The PDK used here is ASAP7 with modified .lib files: the timing, capacitance and power values were changed, while the .lef, .gds and wire RC files are unchanged. All results below are for the modified .lib, and differ from what the original PDK gives.

**config.mk**
```make
export PLATFORM = asap7
export DESIGN_NAME = i2c_color_rx
export DESIGN_NICKNAME = d
export VERILOG_FILES = /design/src/rtl/color_rx_pkg.sv /design/src/rtl/i2c_sync_edge.sv /design/src/rtl/i2c_color_rx.sv
export SDC_FILE = /design/constraint.sdc
export NUM_CORES = 1
export LEC_CHECK = 0
export BC_NLDM_LIB_FILES = /design/modified/asap7sc7p5t_AO_RVT_FF_nldm_211120.lib /design/modified/asap7sc7p5t_INVBUF_RVT_FF_nldm_220122.lib /design/modified/asap7sc7p5t_OA_RVT_FF_nldm_211120.lib /design/modified/asap7sc7p5t_SIMPLE_RVT_FF_nldm_211120.lib /design/modified/asap7sc7p5t_SEQ_RVT_FF_nldm_220123.lib
export BUFFER_PORTS_ARGS = -buffer_cell BUFx2_ASAP7_75t_R
export CORE_UTILIZATION = 45
export CORNER = BC
export CTS_CLUSTER_DIAMETER = 5
export DETAILED_ROUTE_END_ITERATION = 6
export PLACE_DENSITY = 0.7
export SLEW_MARGIN = 20
export SYNTH_ARGS = -nofsm -noshare
export SYNTH_HDL_FRONTEND = slang
export SYNTH_SLANG_ARGS = --single-unit
```
**constraint.sdc**
```tcl
# times in ps, capacitances in fF
create_clock -name clk -period 340 [get_ports clk]
set_clock_uncertainty 20 [all_clocks]
set_input_delay 51 -clock clk [delete_from_list [all_inputs] [get_ports clk]]
set_output_delay 51 -clock clk [all_outputs]
set_load 2 [all_outputs]
```
**src/rtl/color_rx_pkg.sv**
```systemverilog
// Shared types and constants for the colour-sensor I2C read-data stage.
package color_rx_pkg;

    typedef enum logic [1:0] {
        IDLE  = 2'd0,
        SHIFT = 2'd1,
        ACK   = 2'd2,
        DONE  = 2'd3
    } state_t;

    localparam int NUM_BYTES     = 8;
    localparam int BITS_PER_BYTE = 8;

    localparam int CH_CLEAR = 0;
    localparam int CH_RED   = 1;
    localparam int CH_GREEN = 2;
    localparam int CH_BLUE  = 3;

    // States in which the bus is expected to keep clocking.
    function automatic logic is_active(input state_t s);
        return (s == SHIFT) || (s == ACK);
    endfunction

endpackage

```
**src/rtl/i2c_sync_edge.sv**
```systemverilog
// Multi-flop synchronizer for one asynchronous bus line, with rise/fall pulses.
module i2c_sync_edge #(
    parameter int   SYNC_STAGES = 2,
    parameter logic RST_VAL     = 1'b1
) (
    input  logic clk,
    input  logic rst,
    input  logic din,
    output logic level,
    output logic rise,
    output logic fall
);

    localparam int STAGES = (SYNC_STAGES < 2) ? 2 : SYNC_STAGES;

    logic [STAGES-1:0] sync_q;
    logic              prev_q;

    // Idle bus lines are pulled high, so reset to that level to avoid a false edge.
    always_ff @(posedge clk or posedge rst) begin
        if (rst) begin
            sync_q <= {STAGES{RST_VAL}};
            prev_q <= RST_VAL;
        end else begin
            sync_q <= {sync_q[STAGES-2:0], din};
            prev_q <= sync_q[STAGES-1];
        end
    end

    assign level = sync_q[STAGES-1];
    assign rise  = level & ~prev_q;
    assign fall  = ~level & prev_q;

endmodule

```
**src/rtl/i2c_color_rx.sv**
```systemverilog
// Read-data stage: shifts in eight bytes from SCL/SDA and publishes four 16-bit colour channels.
module i2c_color_rx
    import color_rx_pkg::*;
#(
    parameter int TIMEOUT_CYC = 16384,
    parameter int SYNC_STAGES = 2
) (
    input  logic        clk,
    input  logic        rst,
    input  logic        scl_in,
    input  logic        sda_in,
    input  logic        start,
    output logic        ack_drive,
    output logic        ack_val,
    output logic        busy,
    output logic [15:0] clear_data,
    output logic [15:0] red_data,
    output logic [15:0] green_data,
    output logic [15:0] blue_data,
    output logic        data_valid,
    output logic        timeout_err
);

    localparam int               TMO_W     = $clog2(TIMEOUT_CYC);
    localparam logic [TMO_W-1:0] TMO_LAST  = TMO_W'(TIMEOUT_CYC - 1);
    localparam logic [3:0]       BIT_FULL  = 4'(BITS_PER_BYTE);
    localparam logic [2:0]       LAST_BYTE = 3'(NUM_BYTES - 1);

    logic scl_rise, scl_fall, scl_level_unused;
    logic sda_s, sda_rise_unused, sda_fall_unused;

    i2c_sync_edge #(.SYNC_STAGES(SYNC_STAGES)) u_scl_sync (
        .clk   (clk),
        .rst   (rst),
        .din   (scl_in),
        .level (scl_level_unused),
        .rise  (scl_rise),
        .fall  (scl_fall)
    );

    i2c_sync_edge #(.SYNC_STAGES(SYNC_STAGES)) u_sda_sync (
        .clk   (clk),
        .rst   (rst),
        .din   (sda_in),
        .level (sda_s),
        .rise  (sda_rise_unused),
        .fall  (sda_fall_unused)
    );

    state_t           state_q, state_d;
    logic [3:0]       bit_cnt_q, bit_cnt_d;
    logic [2:0]       byte_cnt_q, byte_cnt_d;
    logic [TMO_W-1:0] tmo_q, tmo_d;
    logic [7:0]       shift_q, shift_d;
    logic             buf_we;
    logic             timeout_d;
    logic [7:0]       byte_buf [NUM_BYTES];

    // NOTE: every variable gets a default first so no path leaves it unassigned (no latches).
    always_comb begin
        state_d    = state_q;
        bit_cnt_d  = bit_cnt_q;
        byte_cnt_d = byte_cnt_q;
        tmo_d      = tmo_q;
        shift_d    = shift_q;
        buf_we     = 1'b0;
        timeout_d  = 1'b0;

        if (is_active(state_q)) begin
            tmo_d = (scl_rise || scl_fall) ? '0 : tmo_q + 1'b1;
        end

        case (state_q)
            IDLE: begin
                if (start) begin
                    bit_cnt_d  = '0;
                    byte_cnt_d = '0;
                    tmo_d      = '0;
                    state_d    = SHIFT;
                end
            end
            SHIFT: begin
                if (scl_rise && (bit_cnt_q < BIT_FULL)) begin
                    shift_d   = {shift_q[6:0], sda_s};
                    bit_cnt_d = bit_cnt_q + 1'b1;
                end else if (scl_fall && (bit_cnt_q == BIT_FULL)) begin
                    buf_we    = 1'b1;
                    bit_cnt_d = '0;
                    state_d   = ACK;
                end
            end
            ACK: begin
                // The 9th SCL rise is the slave sampling our ACK; only its fall matters.
                if (scl_fall) begin
                    if (byte_cnt_q == LAST_BYTE) begin
                        state_d = DONE;
                    end else begin
                        byte_cnt_d = byte_cnt_q + 1'b1;
                        state_d    = SHIFT;
                    end
                end
            end
            DONE: state_d = IDLE;
            default: state_d = IDLE;
        endcase

        if (is_active(state_q) && !(scl_rise || scl_fall) && (tmo_q == TMO_LAST)) begin
            timeout_d = 1'b1;
            state_d   = IDLE;
        end
    end

    // NOTE: sequential state uses non-blocking assignments so all flops update together.
    always_ff @(posedge clk or posedge rst) begin
        if (rst) begin
            state_q     <= IDLE;
            bit_cnt_q   <= '0;
            byte_cnt_q  <= '0;
            tmo_q       <= '0;
            shift_q     <= '0;
            data_valid  <= 1'b0;
            timeout_err <= 1'b0;
            clear_data  <= '0;
            red_data    <= '0;
            green_data  <= '0;
            blue_data   <= '0;
        end else begin
            state_q     <= state_d;
            bit_cnt_q   <= bit_cnt_d;
            byte_cnt_q  <= byte_cnt_d;
            tmo_q       <= tmo_d;
            shift_q     <= shift_d;
            data_valid  <= (state_q == DONE);
            timeout_err <= timeout_d;
            if (state_q == DONE) begin
                clear_data <= {byte_buf[2*CH_CLEAR+1], byte_buf[2*CH_CLEAR]};
                red_data   <= {byte_buf[2*CH_RED+1],   byte_buf[2*CH_RED]};
                green_data <= {byte_buf[2*CH_GREEN+1], byte_buf[2*CH_GREEN]};
                blue_data  <= {byte_buf[2*CH_BLUE+1],  byte_buf[2*CH_BLUE]};
            end
        end
    end

    // NOTE: the byte buffer has no reset; it is always fully rewritten before DONE reads it.
    always_ff @(posedge clk) begin
        if (buf_we) begin
            byte_buf[byte_cnt_q] <= shift_q;
        end
    end

    assign busy      = (state_q != IDLE);
    assign ack_drive = (state_q == ACK);
    assign ack_val   = (state_q != ACK) || (byte_cnt_q == LAST_BYTE);

endmodule

```
**asap7_excerpts/config.mk**
```make
# Some lines of asap7/config.mk
# A value set with ?= is a default, which the design's own settings replace.
export DONT_USE_CELLS          = *x1p*_ASAP7* *xp*_ASAP7*
export DONT_USE_CELLS          += SDF* ICG*
export IO_PLACER_H             ?= M4
export IO_PLACER_V             ?= M5
export MIN_ROUTING_LAYER       ?= M2
export MIN_CLK_ROUTING_LAYER   ?= M4
export MAX_ROUTING_LAYER       ?= M7
```
**asap7_excerpts/tech.lef**
```lef
# Some lines of asap7/lef/asap7_tech_1x_201209.lef
LAYER M2
  TYPE ROUTING ;
  DIRECTION HORIZONTAL ;
  WIDTH 0.018 ;
  PITCH 0.045 0.036 ;
END M2
LAYER M3
  TYPE ROUTING ;
  DIRECTION VERTICAL ;
  PITCH 0.036 ;
  WIDTH 0.018 ;
END M3
LAYER M4
  TYPE ROUTING ;
  DIRECTION HORIZONTAL ;
  PITCH 0.048 ;
  WIDTH 0.024 ;
END M4
LAYER M5
  TYPE ROUTING ;
  DIRECTION VERTICAL ;
  PITCH 0.048 ;
  WIDTH 0.024 ;
END M5
LAYER M6
  TYPE ROUTING ;
  DIRECTION HORIZONTAL ;
  PITCH 0.064 ;
  WIDTH 0.032 ;
END M6
LAYER M7
  TYPE ROUTING ;
  DIRECTION VERTICAL ;
  PITCH 0.064 ;
  WIDTH 0.032 ;
  TYPE ROUTING ;
  DIRECTION VERTICAL ;
END M7
# Some lines of asap7/lef/asap7sc7p5t_28_R_1x_220121a.lef
SITE asap7sc7p5t
  CLASS CORE ;
  SIZE 0.054 BY 0.270 ;
END asap7sc7p5t
```
**asap7_excerpts/setRC.tcl**
```tcl
# Some lines of asap7/setRC.tcl
# kohm/um and fF/um, for estimates until the routed wires are extracted.
set_layer_rc -layer M2 -resistance 4.62311E-02 -capacitance 1.84542E-01
set_layer_rc -layer M3 -resistance 3.63251E-02 -capacitance 1.53955E-01
set_layer_rc -layer M4 -resistance 2.03083E-02 -capacitance 1.89434E-01
set_layer_rc -layer M5 -resistance 1.93005E-02 -capacitance 1.71593E-01
set_layer_rc -layer M6 -resistance 1.18619E-02 -capacitance 1.76146E-01
set_layer_rc -layer M7 -resistance 1.25311E-02 -capacitance 1.47030E-01
set_wire_rc -signal -resistance 3.23151E-02 -capacitance 1.73323E-01
set_wire_rc -clock -resistance 5.13971E-02 -capacitance 1.44549E-01
```
**asap7_excerpts/modified/cells.lib**
```liberty
/* modified .lib: these are not the original PDK's values */
/* Excerpt of the modified library that the flow read. It holds, for a selection of cell families,
   the type with the most instances after synthesis of the first run. It also covers part of the
   worst setup path after synthesis of the first run. Delay tables are given for some arcs of that
   path, cut to the rows and columns near its slews and loads. Further tables are examples, with
   their first few index points only. All files have the units and conditions of the first.
   Everything else is left out. */
/* /design/modified/asap7sc7p5t_AO_RVT_FF_nldm_211120.lib (modified) */
library (asap7sc7p5t_AO_RVT_FF_nldm_211120) {
  delay_model : table_lookup;
  capacitive_load_unit (1,ff);
  leakage_power_unit : "1pW";
  time_unit : "1ps";
  voltage_unit : "1V";
  input_threshold_pct_fall : 50;
  input_threshold_pct_rise : 50;
  nom_voltage : 0.77;
  output_threshold_pct_fall : 50;
  output_threshold_pct_rise : 50;
  slew_lower_threshold_pct_fall : 10;
  slew_lower_threshold_pct_rise : 10;
  slew_upper_threshold_pct_fall : 90;
  slew_upper_threshold_pct_rise : 90;
  lu_table_template (delay_template_7x7_x1) {
    variable_1 : input_net_transition;
    variable_2 : total_output_net_capacitance;
  }
  cell (AOI21x1_ASAP7_75t_R) {
    area : 0.11664;
    leakage_power () {
      value : 114.725;
    }
    pin (Y) {
      direction : output;
      function : "(!A1 * !B) + (!A2 * !B)";
      max_capacitance : 23.04;
      timing () {
        related_pin : "A2";
        timing_sense : negative_unate;
        timing_type : combinational;
        cell_rise (delay_template_7x7_x1) {
          index_1 ("20, 40");
          index_2 ("0.36, 0.72");
          values ( \
            "13.4347, 15.1358", \
            "16.8074, 18.8573" \
          );
        }
      }
    }
    pin (A1) {
      direction : input;
      capacitance : 1.45055;
    }
    pin (A2) {
      direction : input;
      capacitance : 1.27503;
    }
    pin (B) {
      direction : input;
      capacitance : 1.4527;
    }
  }
}
/* /design/modified/asap7sc7p5t_INVBUF_RVT_FF_nldm_220122.lib (modified) */
library (asap7sc7p5t_INVBUF_RVT_FF_nldm_211120) {
  lu_table_template (delay_template_7x7_x1) {
    variable_1 : input_net_transition;
    variable_2 : total_output_net_capacitance;
  }
  cell (BUFx2_ASAP7_75t_R) {
    area : 0.0729;
    leakage_power () {
      value : 107.853;
    }
    pin (Y) {
      direction : output;
      function : "A";
      max_capacitance : 92.16;
    }
    pin (A) {
      direction : input;
      capacitance : 0.588583;
    }
  }
  cell (BUFx6f_ASAP7_75t_R) {
    area : 0.1458;
    pin (Y) {
      direction : output;
      function : "A";
      max_capacitance : 184.32;
      timing () {
        related_pin : "A";
        timing_sense : positive_unate;
        timing_type : combinational;
        cell_rise (delay_template_7x7_x1) {
          index_1 ("20, 40");
          index_2 ("5.76, 11.52");
          values ( \
            "25.8402, 30.2855", \
            "31.1922, 35.749" \
          );
        }
      }
    }
    pin (A) {
      direction : input;
      capacitance : 1.35982;
    }
  }
  cell (INVx1_ASAP7_75t_R) {
    area : 0.04374;
    leakage_power () {
      value : 33.2685;
    }
    pin (Y) {
      direction : output;
      function : "!A";
      max_capacitance : 46.08;
      timing () {
        related_pin : "A";
        timing_sense : negative_unate;
        timing_type : combinational;
        cell_rise (delay_template_7x7_x1) {
          index_1 ("5, 10, 20");
          index_2 ("0.72, 1.44");
          values ( \
            "4.99362, 6.89237", \
            "6.41468, 8.50924", \
            "8.42575, 11.208" \
          );
        }
      }
    }
    pin (A) {
      direction : input;
      capacitance : 0.690553;
    }
  }
}
/* /design/modified/asap7sc7p5t_OA_RVT_FF_nldm_211120.lib (modified) */
library (asap7sc7p5t_OA_RVT_FF_nldm_211120) {
  lu_table_template (delay_template_7x7_x1) {
    variable_1 : input_net_transition;
    variable_2 : total_output_net_capacitance;
  }
  power_lut_template (power_template_7x7_x1) {
    variable_1 : input_transition_time;
    variable_2 : total_output_net_capacitance;
  }
  cell (OA21x2_ASAP7_75t_R) {
    area : 0.10206;
    leakage_power () {
      value : 165.75;
    }
    pin (Y) {
      direction : output;
      function : "(A1 * B) + (A2 * B)";
      max_capacitance : 92.16;
      timing () {
        related_pin : "A1";
        timing_sense : positive_unate;
        timing_type : combinational;
        cell_rise (delay_template_7x7_x1) {
          index_1 ("5, 10, 20");
          index_2 ("1.44, 2.88, 5.76");
          values ( \
            "15.4645, 17.9666, 22.2526", \
            "16.9095, 19.4122, 23.6948", \
            "19.68, 22.1569, 26.4308" \
          );
        }
      }
      internal_power () {
        related_pin : "B";
        when : "(!A1 * A2)";
        rise_power (power_template_7x7_x1) {
          index_1 ("5, 10, 20");
          index_2 ("1.44, 2.88, 5.76");
          values ( \
            "0.311751, 0.326178, 0.342255", \
            "0.30328, 0.316749, 0.333681", \
            "0.296451, 0.30609, 0.312027" \
          );
        }
      }
    }
    pin (A1) {
      direction : input;
      capacitance : 0.556521;
    }
    pin (A2) {
      direction : input;
      capacitance : 0.583641;
    }
    pin (B) {
      direction : input;
      capacitance : 0.572689;
    }
  }
}
/* /design/modified/asap7sc7p5t_SIMPLE_RVT_FF_nldm_211120.lib (modified) */
library (asap7sc7p5t_SIMPLE_RVT_FF_nldm_250407) {
  lu_table_template (delay_template_7x7) {
    variable_1 : input_net_transition;
    variable_2 : total_output_net_capacitance;
  }
  power_lut_template (power_template_7x7) {
    variable_1 : input_transition_time;
    variable_2 : total_output_net_capacitance;
  }
  cell (AND4x1_ASAP7_75t_R) {
    area : 0.10206;
    cell_leakage_power : 99.7924;
    leakage_power () {
      value : 99.7924;
    }
    pin (Y) {
      direction : output;
      function : "(A * B * C * D)";
      max_capacitance : 46.08;
      timing () {
        related_pin : "A";
        timing_sense : positive_unate;
        timing_type : combinational;
        cell_rise (delay_template_7x7) {
          index_1 ("5, 10");
          index_2 ("0.72, 1.44, 2.88");
          values ( \
            "20.7474, 23.8924, 29.1717", \
            "22.0092, 25.1527, 30.4188" \
          );
        }
      }
    }
    pin (A) {
      direction : input;
      capacitance : 0.874595;
    }
    pin (B) {
      direction : input;
      capacitance : 0.816432;
    }
    pin (C) {
      direction : input;
      capacitance : 0.814108;
    }
    pin (D) {
      direction : input;
      capacitance : 0.837974;
    }
  }
  cell (NAND2x1_ASAP7_75t_R) {
    area : 0.08748;
    cell_leakage_power : 108.074;
    leakage_power () {
      value : 108.074;
    }
    pin (Y) {
      direction : output;
      function : "(!A) + (!B)";
      max_capacitance : 46.08;
      internal_power () {
        related_pin : "B";
        rise_power (power_template_7x7) {
          index_1 ("5, 10, 20");
          index_2 ("0.72, 1.44, 2.88");
          values ( \
            "0.435107, 0.475712, 0.512865", \
            "0.396843, 0.432072, 0.473049", \
            "0.383316, 0.404391, 0.432666" \
          );
        }
      }
    }
    pin (A) {
      direction : input;
      capacitance : 0.971082;
    }
    pin (B) {
      direction : input;
      capacitance : 0.972495;
    }
  }
  cell (NAND2x2_ASAP7_75t_R) {
    area : 0.1458;
    pin (Y) {
      direction : output;
      function : "(!A) + (!B)";
      max_capacitance : 92.16;
      timing () {
        related_pin : "A";
        timing_sense : negative_unate;
        timing_type : combinational;
        cell_fall (delay_template_7x7) {
          index_1 ("10, 20");
          index_2 ("1.44, 2.88, 5.76");
          values ( \
            "11.4555, 14.4383, 19.7536", \
            "13.3724, 16.8163, 22.8693" \
          );
        }
      }
    }
    pin (A) {
      direction : input;
      capacitance : 1.88918;
    }
    pin (B) {
      direction : input;
      capacitance : 1.99958;
    }
  }
  cell (NOR2x1_ASAP7_75t_R) {
    area : 0.08748;
    cell_leakage_power : 80.2776;
    leakage_power () {
      value : 80.2776;
    }
    pin (Y) {
      direction : output;
      function : "(!A * !B)";
      max_capacitance : 46.08;
      timing () {
        related_pin : "A";
        timing_sense : negative_unate;
        timing_type : combinational;
        cell_rise (delay_template_7x7) {
          index_1 ("5, 10");
          index_2 ("0.72, 1.44");
          values ( \
            "7.20765, 9.21438", \
            "8.5023, 10.5731" \
          );
        }
      }
    }
    pin (A) {
      direction : input;
      capacitance : 1.02407;
    }
    pin (B) {
      direction : input;
      capacitance : 1.03794;
    }
  }
  cell (OR4x1_ASAP7_75t_R) {
    area : 0.10206;
    cell_leakage_power : 71.0217;
    leakage_power () {
      value : 71.0217;
    }
    pin (Y) {
      direction : output;
      function : "(A) + (B) + (C) + (D)";
      max_capacitance : 46.08;
      timing () {
        related_pin : "C";
        timing_sense : positive_unate;
        timing_type : combinational;
        cell_fall (delay_template_7x7) {
          index_1 ("5, 10, 20, 40");
          index_2 ("0.72, 1.44, 2.88");
          values ( \
            "37.2664, 41.5612, 48.5707", \
            "38.5976, 42.8725, 49.89", \
            "41.2304, 45.5, 52.5179", \
            "45.6634, 50.0944, 57.2002" \
          );
        }
      }
    }
    pin (A) {
      direction : input;
      capacitance : 0.610945;
    }
    pin (B) {
      direction : input;
      capacitance : 0.57069;
    }
    pin (C) {
      direction : input;
      capacitance : 0.569471;
    }
    pin (D) {
      direction : input;
      capacitance : 0.586312;
    }
  }
  cell (TIEHIx1_ASAP7_75t_R) {
    area : 0.04374;
    cell_leakage_power : 1.47024;
    leakage_power () {
      value : 1.47024;
    }
    pin (H) {
      direction : output;
      function : "1";
    }
  }
  cell (XNOR2x2_ASAP7_75t_R) {
    area : 0.16038;
    cell_leakage_power : 179.063;
    leakage_power () {
      value : 179.063;
    }
    pin (Y) {
      direction : output;
      function : "(A * B) + (!A * !B)";
      max_capacitance : 92.16;
      timing () {
        related_pin : "A";
        timing_sense : non_unate;
        timing_type : combinational;
        cell_rise (delay_template_7x7) {
          index_1 ("5, 10");
          index_2 ("1.44, 2.88");
          values ( \
            "29.2368, 32.4338", \
            "30.8659, 34.0705" \
          );
        }
      }
    }
    pin (A) {
      direction : input;
      capacitance : 1.01731;
    }
    pin (B) {
      direction : input;
      capacitance : 0.95348;
    }
  }
}
/* /design/modified/asap7sc7p5t_SEQ_RVT_FF_nldm_220123.lib (modified) */
library (asap7sc7p5t_SEQ_RVT_FF_nldm_220123) {
  lu_table_template (delay_template_7x7) {
    variable_1 : input_net_transition;
    variable_2 : total_output_net_capacitance;
  }
  power_lut_template (passive_power_template_7x1) {
    variable_1 : input_transition_time;
  }
  cell (DFFASRHQNx1_ASAP7_75t_R) {
    area : 0.37908;
    leakage_power () {
      value : 205.925;
    }
    pin (QN) {
      direction : output;
      function : "IQN";
      max_capacitance : 46.08;
      timing () {
        related_pin : "CLK";
        timing_sense : non_unate;
        timing_type : rising_edge;
        cell_rise (delay_template_7x7) {
          index_1 ("5, 10");
          index_2 ("0.72, 1.44, 2.88");
          values ( \
            "62.0658, 67.9993, 77.7931", \
            "64.6111, 70.5617, 80.3601" \
          );
        }
      }
    }
    pin (CLK) {
      direction : input;
      capacitance : 0.447805;
      internal_power () {
        when : "(!D * !RESETN * !SETN * !QN)";
        rise_power (passive_power_template_7x1) {
          index_1 ("5, 10");
          values ( \
            "0.42816, 0.421965" \
          );
        }
      }
    }
    pin (D) {
      direction : input;
      capacitance : 0.554852;
    }
    pin (RESETN) {
      direction : input;
      capacitance : 0.714589;
    }
    pin (SETN) {
      direction : input;
      capacitance : 1.03637;
    }
    ff (IQN,IQNN) {
      clear : "!SETN";
      clocked_on : "CLK";
      next_state : "!D";
      preset : "!RESETN";
    }
  }
}
```
(results with the modified .lib)
; The excerpt's cells in the synthesized netlist of the first run
[synth_cells_by_type]
columns = lib_cell, n, area_um2
row1 = INVx1, 143, 6.255
row2 = OA21x2, 126, 12.860
row3 = DFFASRHQNx1, 102, 38.666
row4 = NAND2x1, 83, 7.261
row5 = OR4x1, 50, 5.103
row6 = BUFx2, 41, 2.989
row7 = AOI21x1, 28, 3.266
row8 = AND4x1, 22, 2.245
row9 = NOR2x1, 8, 0.700
row10 = XNOR2x2, 2, 0.321
row11 = BUFx6f, 2, 0.292
row12 = NAND2x2, 1, 0.146
row13 = TIEHIx1, 1, 0.044
row14 = other types (20), 153, 28.139
row15 = total, 762, 108.286

; Cell delays on the worst setup path before layout of the first run
; OpenSTA, ideal clock, no wires.
[synth_path_start]
path_type = flip-flop to flip-flop
launch_clock_arrival_ps = 0.0
[synth_arcs]
columns = lib_cell, pins, edges, input_transition_ps, fanout, load_cap_fF, cell_delay_ps, out_arrival_ps
row1 = DFFASRHQNx1, CLK -> QN, rise -> rise, 0.0, 1, 1.36, 64.8, 64.8
row2 = BUFx6f, A -> Y, rise -> rise, 30.0, 7, 6.59, 29.2, 94.0
row3 = NAND2x2, A -> Y, rise -> fall, 16.1, 1, 0.52, 10.6, 104.5
row4 = OR5x1, E -> Y, fall -> fall, 23.3, 1, 1.36, 55.1, 159.6
row5 = BUFx6f, A -> Y, fall -> fall, 23.3, 7, 6.14, 28.9, 188.5
row6 = OR4x1, C -> Y, fall -> fall, 13.8, 1, 0.71, 39.5, 228.0
row7 = BUFx3, A -> Y, fall -> fall, 15.5, 8, 10.20, 35.8, 263.8
row8 = AOI21x1, A2 -> Y, fall -> rise, 30.3, 1, 0.55, 16.2, 280.0
[synth_capture]
arrival_time_ps = 280.0
required_time_ps = 298.1
slack_ps = 18.1

(results with the modified .lib)
==> flow_summary.json, run 1 <==
{
  "violations": "setup timing",
  "p_switching_w": 0.000767,
  "cts.clk_slew.worst_paths_ps": 19,
  "leakage_nw": 100,
  "critPathArrivalTime_ps": 289,
  "start_util": 0.456,
  "vias": 7404,
  "die_width_um": 17.5,
  "holdCritPathClass": "input port to register",
  "cpLargestDelayFamily": "flip-flops",
  "drv_slew": 0,
  "syn_area_sq_um": 108,
  "drive_gt1_frac": 0.340,
  "seqPwrFrac": 0.409,
  "area.growth.synth_to_final_pct": 21.2,
  "wl_m4_um": 153,
  "startpoint": "state_q[0]",
  "synth_commonest_cells": "INVx1 (143), OA21x2 (126), DFFASRHQNx1 (102)",
  "numCtsBuffers": 17,
  "rr_endpoint": "clear_data[14]",
  "drtPass1Iterations": 4,
  "p_sw_frac": 0.265,
  "clockBufferDepth": 2,
  "relSlewSlack": 0.493,
  "clockRootBuffer": "BUFx4",
  "rrSetupSlack_ps": 9,
  "grt_overflow": 0,
  "fin_hold_ws_ps": 9.49,
  "avgViaCountPerCell": 6.65,
  "finalCriticalPeriod_ps": 360,
  "reg2reg_depth": 8,
  "power.density_nw_per_um2": 22100,
  "yosys.cell_types.count": 33,
  "cp_cell_sequence": "BUFx4f -> NAND2x1 -> BUFx2",
  "wl_m3_um": 1020,
  "clk_latency_ps": 100,
  "drt-wirelength-per-cell_um": 1.83,
  "grt_max_degree": 43,
  "ys_seq_area_frac": 0.529,
  "finalHoldViolCount": 0,
  "end_kind": "primary output",
  "detail-route-antenna-nets": 0,
  "cts.sinks": 166,
  "port_buffers": 73,
  "die-area_sq_um": 307,
  "critPathLaunchType": "register",
  "synth.top_cells.by_area": "DFFASRHQNx1 (36%), DFFHQNx1 (17%), OA21x2 (12%)",
  "intPower_w": 0.00213,
  "top_layer_used": "M5",
  "drt_iter0_markers": 157,
  "syn_area_per_cell_sq_um": 0.142,
  "io_pins": 74,
  "grt.total_usage": 0.0812,
  "ir_worst_vdd_mv": 6.52,
  "synth_seq_cells": 166,
  "setup_tns_ps": -50.7,
  "wirelength_um": 2030,
  "maxClockFrequency_mhz": 2780,
  "period_share": 1.06,
  "max_stage_delay_ps": 84,
  "cp.required_ps": 269,
  "drv_cap": 0,
  "dp_hpwl_um": 1410,
  "synthCells": 762,
  "die_height_um": 17.5,
  "worst_slack_ps": -20.3,
  "synthDominantCellAreaShare": 0.357,
  "drc": 0,
  "combPwrFrac": 0.308,
  "path_buf_inv": 2,
  "grt_pass1_vias": 6669,
  "row_count": 57,
  "ys_warn_count": 1,
  "p_clk_frac": 0.283,
  "crit_slowest_cell": "DFFASRHQNx1",
  "rsz0062_at_grt": "true",
  "grt_pass1_wl_um": 3240,
  "outcome": "complete, but fails checks",
  "r2r-start": "state_q[1]",
  "yosysMostFrequentCell": "INVx1",
  "yosys.area.top_type": "DFFASRHQNx1",
  "gp_congestion": 0.538,
  "drt-m2-wl_um": 804,
  "worstPathMaxFanout": 16,
  "worst_pin_slew_ps": 162,
  "htreeDepth": 4,
  "endpoint": "busy",
  "cp_num_cells": 3,
  "core_area_sq_um": 238,
  "setup_viol": 3,
  "critPathKind": "register to primary output",
  "layout.nets": 991,
  "ys.flop_type": "DFFASRHQNx1",
  "insertedDiodeCount": 0,
  "cts_tree": "built",
  "async_reset_ff_frac": 0.614
}
[layout by cell type, fill, tap and decap left out, types with 4 or more instances in the layout]
| cell | synthesis | layout |
|---|---|---|
| BUFx2 | 41 | 91 |
| AO21x1 | 12 | 12 |
| AND2x2 | 11 | 11 |
| OR3x1 | 14 | 14 |
| BUFx6f | 2 | 7 |
| NOR2x1 | 8 | 8 |
| INVx1 | 143 | 141 |
| OA21x2 | 126 | 126 |
| BUFx10 | 0 | 16 |
| AND4x1 | 22 | 22 |
| OR4x1 | 50 | 49 |
| AOI21x1 | 28 | 28 |
| AND5x1 | 5 | 5 |
| DFFHQNx1 | 64 | 64 |
| TIEHIx1 | 1 | 102 |
| BUFx8 | 0 | 4 |
| AO32x1 | 6 | 6 |
| INVx3 | 0 | 5 |
| AND3x1 | 12 | 12 |
| OA211x2 | 5 | 5 |
| NAND2x1 | 83 | 81 |
| OAI21x1 | 5 | 5 |
| DFFASRHQNx1 | 102 | 102 |
| BUFx3 | 3 | 48 |
[power by group through the flow]
stage / Clock (W) / Combinational [W] / Sequential, W
after global routing: 0.000849 / 0.000928 / 0.00119
final: 0.000820 / 0.000893 / 0.00119
after floorplan: 0 / 0.000648 / 0.00121
after detailed placement: 0 / 0.000864 / 0.00122
after global placement: 0 / 0.000860 / 0.00122
after CTS: 0.000827 / 0.000885 / 0.00119
[how the worst min path moves through the flow]
| stage | startpoint | to | slack, ps | cells past startpoint |
|---|---|---|---|---|
| 6_report | start | bit_cnt_q[0] | 9 | 5 |
| 4_1_cts | start | bit_cnt_q[0] | 6 | 5 |
| 5_1_grt | start | bit_cnt_q[0] | 7 | 5 |
| 3_5_place_dp | u_sda_sync.sync_q[0] | u_sda_sync.sync_q[1] | 30 | 1 |
| 3_3_place_gp | u_scl_sync.sync_q[0] | u_scl_sync.sync_q[1] | 29 | 1 |
| 2_1_floorplan | scl_in | u_scl_sync.sync_q[0] | 14 | 0 |
[sequential cells by signal, summed over array words and instances, names as in the netlist]
name	flops
u_sda_sync.sync_q	2
byte_buf	64
data_valid	1
blue_data	16
u_scl_sync.sync_q	2
bit_cnt_q	4
red_data	16
tmo_q	14
state_q	2
u_scl_sync.prev_q	1
shift_q	8
timeout_err	1
byte_cnt_q	3
green_data	16
clear_data	16
[layout make-up]
class	instances	area [sq um]
clock buffer	25	5.09
clock inverter	7	0.787
fill	1187	106
inverter	144	6.36
multi-input combinational	405	41.2
sequential	166	57.3
tap	114	3.32
tie	102	4.46
timing repair buffer	150	12.7
[cells by family after synthesis]
logic type             share of synthesized area
AND/OR/NAND/NOR                            0.188
buffers and inverters                     0.0934
AO/OA/AOI/OAI                              0.184
flip-flops                                 0.529
XOR/XNOR                                 0.00444
other                                   0.000404
[layer usage]
| layer | vias up | GRT usage |
|---|---|---|
| M5 | 0 | 0.0203 |
| M1 | 2861 | - |
| M3 | 354 | 0.164 |
| M2 | 4127 | 0.192 |
| M4 | 62 | 0.0217 |
| M7 | - | 0 |
| M6 | 0 | 0 |
[worst register-to-register path, stage delays in order, from the launching register on]
cell and delay, ps:
DFFASRHQNx1 83, BUFx3 34, BUFx6f 22, BUFx4f 30
NOR2x2 22, BUFx3 34, BUFx12f 25, NAND2x1 21
OA21x2 18
[repair_timing]
item | 4_1_cts | 5_1_grt
pin swaps | 1 | 5
setup endpoints to repair | 3 | 75
hold buffers | 17 | 0
gates cloned | 0 | 4
endpoints found under the hold margin | 65 | 0
gates resized for setup | 9 | 8
setup buffers | 8 | 10
[metrics by stage]
step | setup slack (ps) | utilization | cells | cell area [sq um] | total power, W
finish | -20.3 | 0.552 | 1113 | 131 | 0.00290
global route | -32.5 | 0.552 | 1113 | 131 | 0.00297
CTS | -23.6 | 0.546 | 1099 | 130 | 0.00290
detailed placement | 22.1 | 0.511 | 1042 | 121 | 0.00209
global placement | 23.3 | 0.511 | 1042 | 121 | 0.00208
floorplan | 4.67 | - | 863 | 113 | 0.00185
Power figures use the tool's default switching activity.
==> run 2: changes to the inputs <==
--- a/config.mk
+++ b/config.mk
@@ -5,8 +5,10 @@
 export SDC_FILE = /design/constraint.sdc
 export NUM_CORES = 1
 export LEC_CHECK = 0
+export ABC_CLOCK_PERIOD_IN_PS = 340
 export BC_NLDM_LIB_FILES = /design/modified/asap7sc7p5t_AO_RVT_FF_nldm_211120.lib /design/modified/asap7sc7p5t_INVBUF_RVT_FF_nldm_220122.lib /design/modified/asap7sc7p5t_OA_RVT_FF_nldm_211120.lib /design/modified/asap7sc7p5t_SIMPLE_RVT_FF_nldm_211120.lib /design/modified/asap7sc7p5t_SEQ_RVT_FF_nldm_220123.lib
 export BUFFER_PORTS_ARGS = -buffer_cell BUFx2_ASAP7_75t_R
+export CORE_MARGIN = 1.2
 export CORE_UTILIZATION = 45
 export CORNER = BC
 export CTS_CLUSTER_DIAMETER = 5
(results with the modified .lib)
==> run 2 against run 1 <==
Effect of this change:
- the flow still finishes with violations (setup timing)
- critical path depth unchanged
- sequential share of layout area up 0.36 points
- total power up 0.86%
- highest routed layer unchanged
- clock power up 2%
- maximum frequency up 1.2%
- cell count down 0.72%
- first-iteration DRC count up 25%
- wire length down 0.74%
==> flow_summary.json, run 2 (synthesis gave the netlist of run 1 again) <==
{
  "drc": 0,
  "insertedDiodeCount": 0,
  "holdCritPathClass": "input port to register",
  "layout_commonest_cell": "INVx1",
  "clk_latency_ps": 100,
  "start_util": 0.464,
  "cts.sinks": 166,
  "drt_iter0_markers": 197,
  "finalCriticalPeriod_ps": 356,
  "finalHoldViolCount": 0,
  "cts_tree": "built",
  "core_area_sq_um": 234,
  "wl_m3_um": 1020,
  "worstPathMaxFanout": 4,
  "critPathArrivalTime_ps": 285,
  "grt_pass1_vias": 6539,
  "gp_congestion": 0.553,
  "grt_overflow": 0,
  "drv_cap": 0,
  "clockBufferDepth": 2,
  "avgViaCountPerCell": 6.54,
  "largest_register_ffs": 64,
  "drive_gt1_frac": 0.336,
  "setup_viol": 2,
  "rsz0062_at_grt": "true",
  "largest_register": "byte_buf",
  "numCtsBuffers": 17,
  "die_height_um": 17.9,
  "die_width_um": 17.9,
  "layout.nets": 985,
  "n_fill_cell": 1207,
  "end_kind": "primary output",
  "worst_pin_slew_ps": 166,
  "vias": 7231,
  "wl_m4_um": 123,
  "detail-route-antenna-nets": 0,
  "relSlewSlack": 0.481,
  "critPathKind": "register to primary output",
  "drt-wirelength-per-cell_um": 1.83,
  "wirelength_um": 2020,
  "grt_pass1_wl_um": 3220,
  "port_buffers": 73,
  "leakage_nw": 99.4,
  "critPathLaunchType": "register",
  "fin_util": 0.557,
  "power.density_nw_per_um2": 22500,
  "grt_max_degree": 41,
  "io_pins": 74,
  "drtPass1Iterations": 4,
  "most-common-layout-cells": "INVx1 (141), OA21x2 (126), DFFASRHQNx1 (102), TIEHIx1 (102), BUFx2 (89)",
  "htreeDepth": 4,
  "area.growth.synth_to_final_pct": 20.2,
  "worst_slack_ps": -16.2,
  "cp.required_ps": 269,
  "ir_worst_vdd_mv": 5.80,
  "row_count": 56,
  "dp_hpwl_um": 1430,
  "drv_slew": 0,
  "maxClockFrequency_mhz": 2810,
  "setup_tns_ps": -27.3,
  "clockRootBuffer": "BUFx4",
  "die-area_sq_um": 321,
  "drt-m2-wl_um": 826,
  "outcome": "complete, but fails checks",
  "grt.total_usage": 0.0770,
  "cts.clk_slew.worst_paths_ps": 20,
  "violations": "setup timing",
  "period_share": 1.05
}
[run 2: cell count changes in the layout (fill, tap and decap cells not counted), sizes merged]
cell | before | now
INV | 150 | 151
BUF | 175 | 170
CKINVDC | 1 | 0
NOR2 | 9 | 8
[run 2: final cells by class]
type,instances,area (sq um),share of cell area
inverter,144,6.36,0.0488
clock inverter,7,0.569,0.00437
sequential,166,57.3,0.440
multi-input combinational,404,41.0,0.315
timing repair buffer,145,11.9,0.0917
tie,102,4.46,0.0343
tap,112,3.27,0.0251
clock buffer,25,5.21,0.0400
[run 2: final timing paths]
check | slack (ps) | startpoint | end | cells after the start
worst max-delay path | -16 | state_q[1] | ack_val | 3
worst min-delay path | 5 | start | bit_cnt_q[0] | 5
worst max register to register | 7 | state_q[0] | byte_buf[3][3] | 6
worst min register to register | 29 | u_scl_sync.sync_q[0] | u_scl_sync.sync_q[1] | 1
max in group asynchronous | 178 | rst | red_data[4] | 7
min in group asynchronous | 8 | rst | u_scl_sync.sync_q[1] | 6
[run 2: power breakdown]
group / switching [W] / internal, W
combinational: 0.000406 / 0.000494
clock: 0.000272 / 0.000566
sequential: 0.0000920 / 0.00110
total: 0.000770 / 0.00215
[run 2: routing by layer]
layer / up-vias / GRT usage / part of all wire
M2: 4004 / 0.184 / 0.41
M5: 0 / 0.0207 / 0.024
M3: 316 / 0.153 / 0.51
M4: 62 / 0.0183 / 0.061
M6: 0 / 0 / 0
M7: - / 0 / 0
M1: 2849 / - / -
[run 2: stage by stage]
step                std cells  setup slack (ps)  instance area (sq um)  total power, W  hold slack (ps)
finish                   1105             -16.2                    130         0.00292             4.83
global route             1105             -22.2                    130         0.00300             2.58
CTS                      1101             -16.2                    130         0.00293             2.54
detailed placement       1042              16.0                    122         0.00209             29.2
global placement         1042              19.8                    122         0.00209             29.3
floorplan                 863              4.67                    113         0.00185             14.2
[run 2: timing repair]
action,in CTS,in global routing
pin swaps,2,4
cloned,0,0
hold buffers,17,0
endpoints found under the hold margin,53,0
setup buffers,10,4
setup endpoints to repair,3,5
resized for setup,8,4
[run 2: critical path, cell delays in order (launching register included)]
cell and delay, ps:
DFFASRHQNx1 81, BUFx3 37, OR3x1 39, BUFx3 29
==> run 3: changes to the inputs <==
--- a/config.mk
+++ b/config.mk
@@ -8,6 +8,7 @@
 export ABC_CLOCK_PERIOD_IN_PS = 340
 export BC_NLDM_LIB_FILES = /design/modified/asap7sc7p5t_AO_RVT_FF_nldm_211120.lib /design/modified/asap7sc7p5t_INVBUF_RVT_FF_nldm_220122.lib /design/modified/asap7sc7p5t_OA_RVT_FF_nldm_211120.lib /design/modified/asap7sc7p5t_SIMPLE_RVT_FF_nldm_211120.lib /design/modified/asap7sc7p5t_SEQ_RVT_FF_nldm_220123.lib
 export BUFFER_PORTS_ARGS = -buffer_cell BUFx2_ASAP7_75t_R
+export CORE_ASPECT_RATIO = 1.4
 export CORE_MARGIN = 1.2
 export CORE_UTILIZATION = 45
 export CORNER = BC
(results with the modified .lib)
==> run 3 against run 2 <==
Effect of this change:
- the run still ends with setup timing unresolved
- first-iteration DRC count increased by 19%
- register-to-register slack improved by 2 ps
- wire length increased by 0.45%
- final area about the same
- sequential share of layout area about the same
- total power decreased by 3.6%
- sequential power about the same
- hold slack improved by 4.6 ps
- die area increased by 0.33%
- utilization decreased by 0.63 points
- critical path depth increased by 1
- highest routed layer unchanged
==> flow_summary.json, run 3 (synthesis gave the netlist of run 1 again) <==
{
  "power.total_w": 0.00282,
  "core_area_sq_um": 236,
  "grt_pass1_vias": 6543,
  "layout_commonest_cell": "INVx1",
  "ir_worst_vdd_mv": 5.83,
  "dp.cells": 1067,
  "die_width_um": 15.5,
  "vias": 7196,
  "end_kind": "primary output",
  "drv_cap": 0,
  "cts.clk_slew.worst_paths_ps": 20,
  "htreeDepth": 4,
  "drtPass1Iterations": 4,
  "numCtsBuffers": 17,
  "setup_viol": 3,
  "critPathKind": "register to primary output",
  "grt_max_degree": 43,
  "startpoint": "state_q[0]",
  "multi_input_area_sq_um": 41.1,
  "clockBufferDepth": 2,
  "wirelength_um": 2030,
  "drc": 0,
  "relSlewSlack": 0.478,
  "insertedDiodeCount": 0,
  "die_height_um": 20.8,
  "gp_congestion": 0.586,
  "cp.required_ps": 269,
  "port_buffers": 73,
  "drive_gt1_frac": 0.340,
  "cts.sinks": 166,
  "area.growth.synth_to_final_pct": 20.3,
  "grt_pass1_wl_um": 3300,
  "drt_iter0_markers": 234,
  "period_share": 1.04,
  "dp_hpwl_um": 1460,
  "largest_register": "byte_buf",
  "holdCritPathClass": "input port to async pin",
  "grt_overflow": 0,
  "worstPathMaxFanout": 4,
  "worst_slack_ps": -12.7,
  "violations": "setup timing",
  "power.density_nw_per_um2": 21600,
  "grt.total_usage": 0.0789,
  "cts_tree": "built",
  "final_cells": 1129,
  "most-common-layout-cells": "INVx1 (140), OA21x2 (126), DFFASRHQNx1 (102), TIEHIx1 (102), BUFx2 (89)",
  "row_count": 67,
  "finalCriticalPeriod_ps": 353,
  "clockRootBuffer": "BUFx4",
  "n_fill_cell": 1246,
  "io_pins": 74,
  "leakage_nw": 98.7,
  "drt-wirelength-per-cell_um": 1.80,
  "avgViaCountPerCell": 6.37,
  "die-area_sq_um": 322,
  "seqCellArea_sq_um": 57.3,
  "finalHoldViolCount": 0,
  "worst_pin_slew_ps": 167,
  "outcome": "complete, but fails checks",
  "rsz0062_at_grt": "true",
  "largest_register_ffs": 64,
  "critPathLaunchType": "register",
  "maxClockFrequency_mhz": 2840,
  "detail-route-antenna-nets": 0,
  "drv_slew": 0,
  "critPathArrivalTime_ps": 282,
  "start_util": 0.458,
  "clk_latency_ps": 100,
  "r2r-start": "state_q[0]",
  "layout.nets": 987
}
## run 3: changes by cell type in the layout (fill, tap and decap cells not counted), sizes merged
cell and delta:
BUF -1, INV +3
## run 3: layout make-up
cell class | count | share of cell area
inverters | 144 | 0.0488
flip-flops and latches | 166 | 0.440
multi-input cells | 404 | 0.315
clock buffers | 22 | 0.0314
repair buffers | 147 | 0.0943
well taps | 134 | 0.0300
tie cells | 102 | 0.0342
clock inverters | 10 | 0.00604
## run 3: repair_timing
item / CTS / global route
endpoints found under the setup margin: 3 / 28
resized for setup: 15 / 3
endpoints found under the hold margin: 56 / 0
pin swaps: 2 / 3
hold buffers: 17 / 0
setup buffers: 14 / 1
## run 3: final timing paths
kind | endpoint | slack (ps) | cells past startpoint
max | busy | -13 | 4
min | u_sda_sync.sync_q[0] | 9 | 6
max reg2reg | tmo_q[8] | 9 | 7
min reg2reg | u_sda_sync.sync_q[1] | 28 | 1
max in group asynchronous | clear_data[12] | 176 | 7
min in group clk | byte_cnt_q[2] | 10 | 6
## run 3: per-layer routing
layer / wire [um] / up-vias / GRT usage
M2: 742 / 3919 / 0.170
M5: 64 / 0 / 0.0241
M7: 0 / - / 0
M3: 1070 / 353 / 0.169
M1: - / 2853 / -
M6: 0 / 0 / 0
M4: 149 / 71 / 0.0206
## run 3: per-stage QoR
| step | area, sq um | TNS, ps | utilization | hold WS, ps | worst slack, ps |
|---|---|---|---|---|---|
| floorplan | 113 | 0 | - | 14.2 | 4.67 |
| global placement | 123 | 0 | 0.519 | 29.9 | 20.6 |
| detailed placement | 123 | 0 | 0.519 | 30.3 | 17.8 |
| CTS | 130 | -39.8 | 0.552 | 5.61 | -14.4 |
| global route | 130 | -60.7 | 0.551 | 4.36 | -24.2 |
| finish | 130 | -28.8 | 0.551 | 9.39 | -12.7 |
## run 3: power breakdown
group | total, W | internal, W | switching (W)
sequential | 0.00119 | 0.00110 | 0.0000906
combinational | 0.000913 | 0.000500 | 0.000413
clock | 0.000720 | 0.000452 | 0.000268
## run 3: critical path, stage by stage, from the launching register on
cell and delay, ps:
DFFASRHQNx1 82, BUFx3 36, BUFx6f 24, NAND2x2 14, BUFx3 24
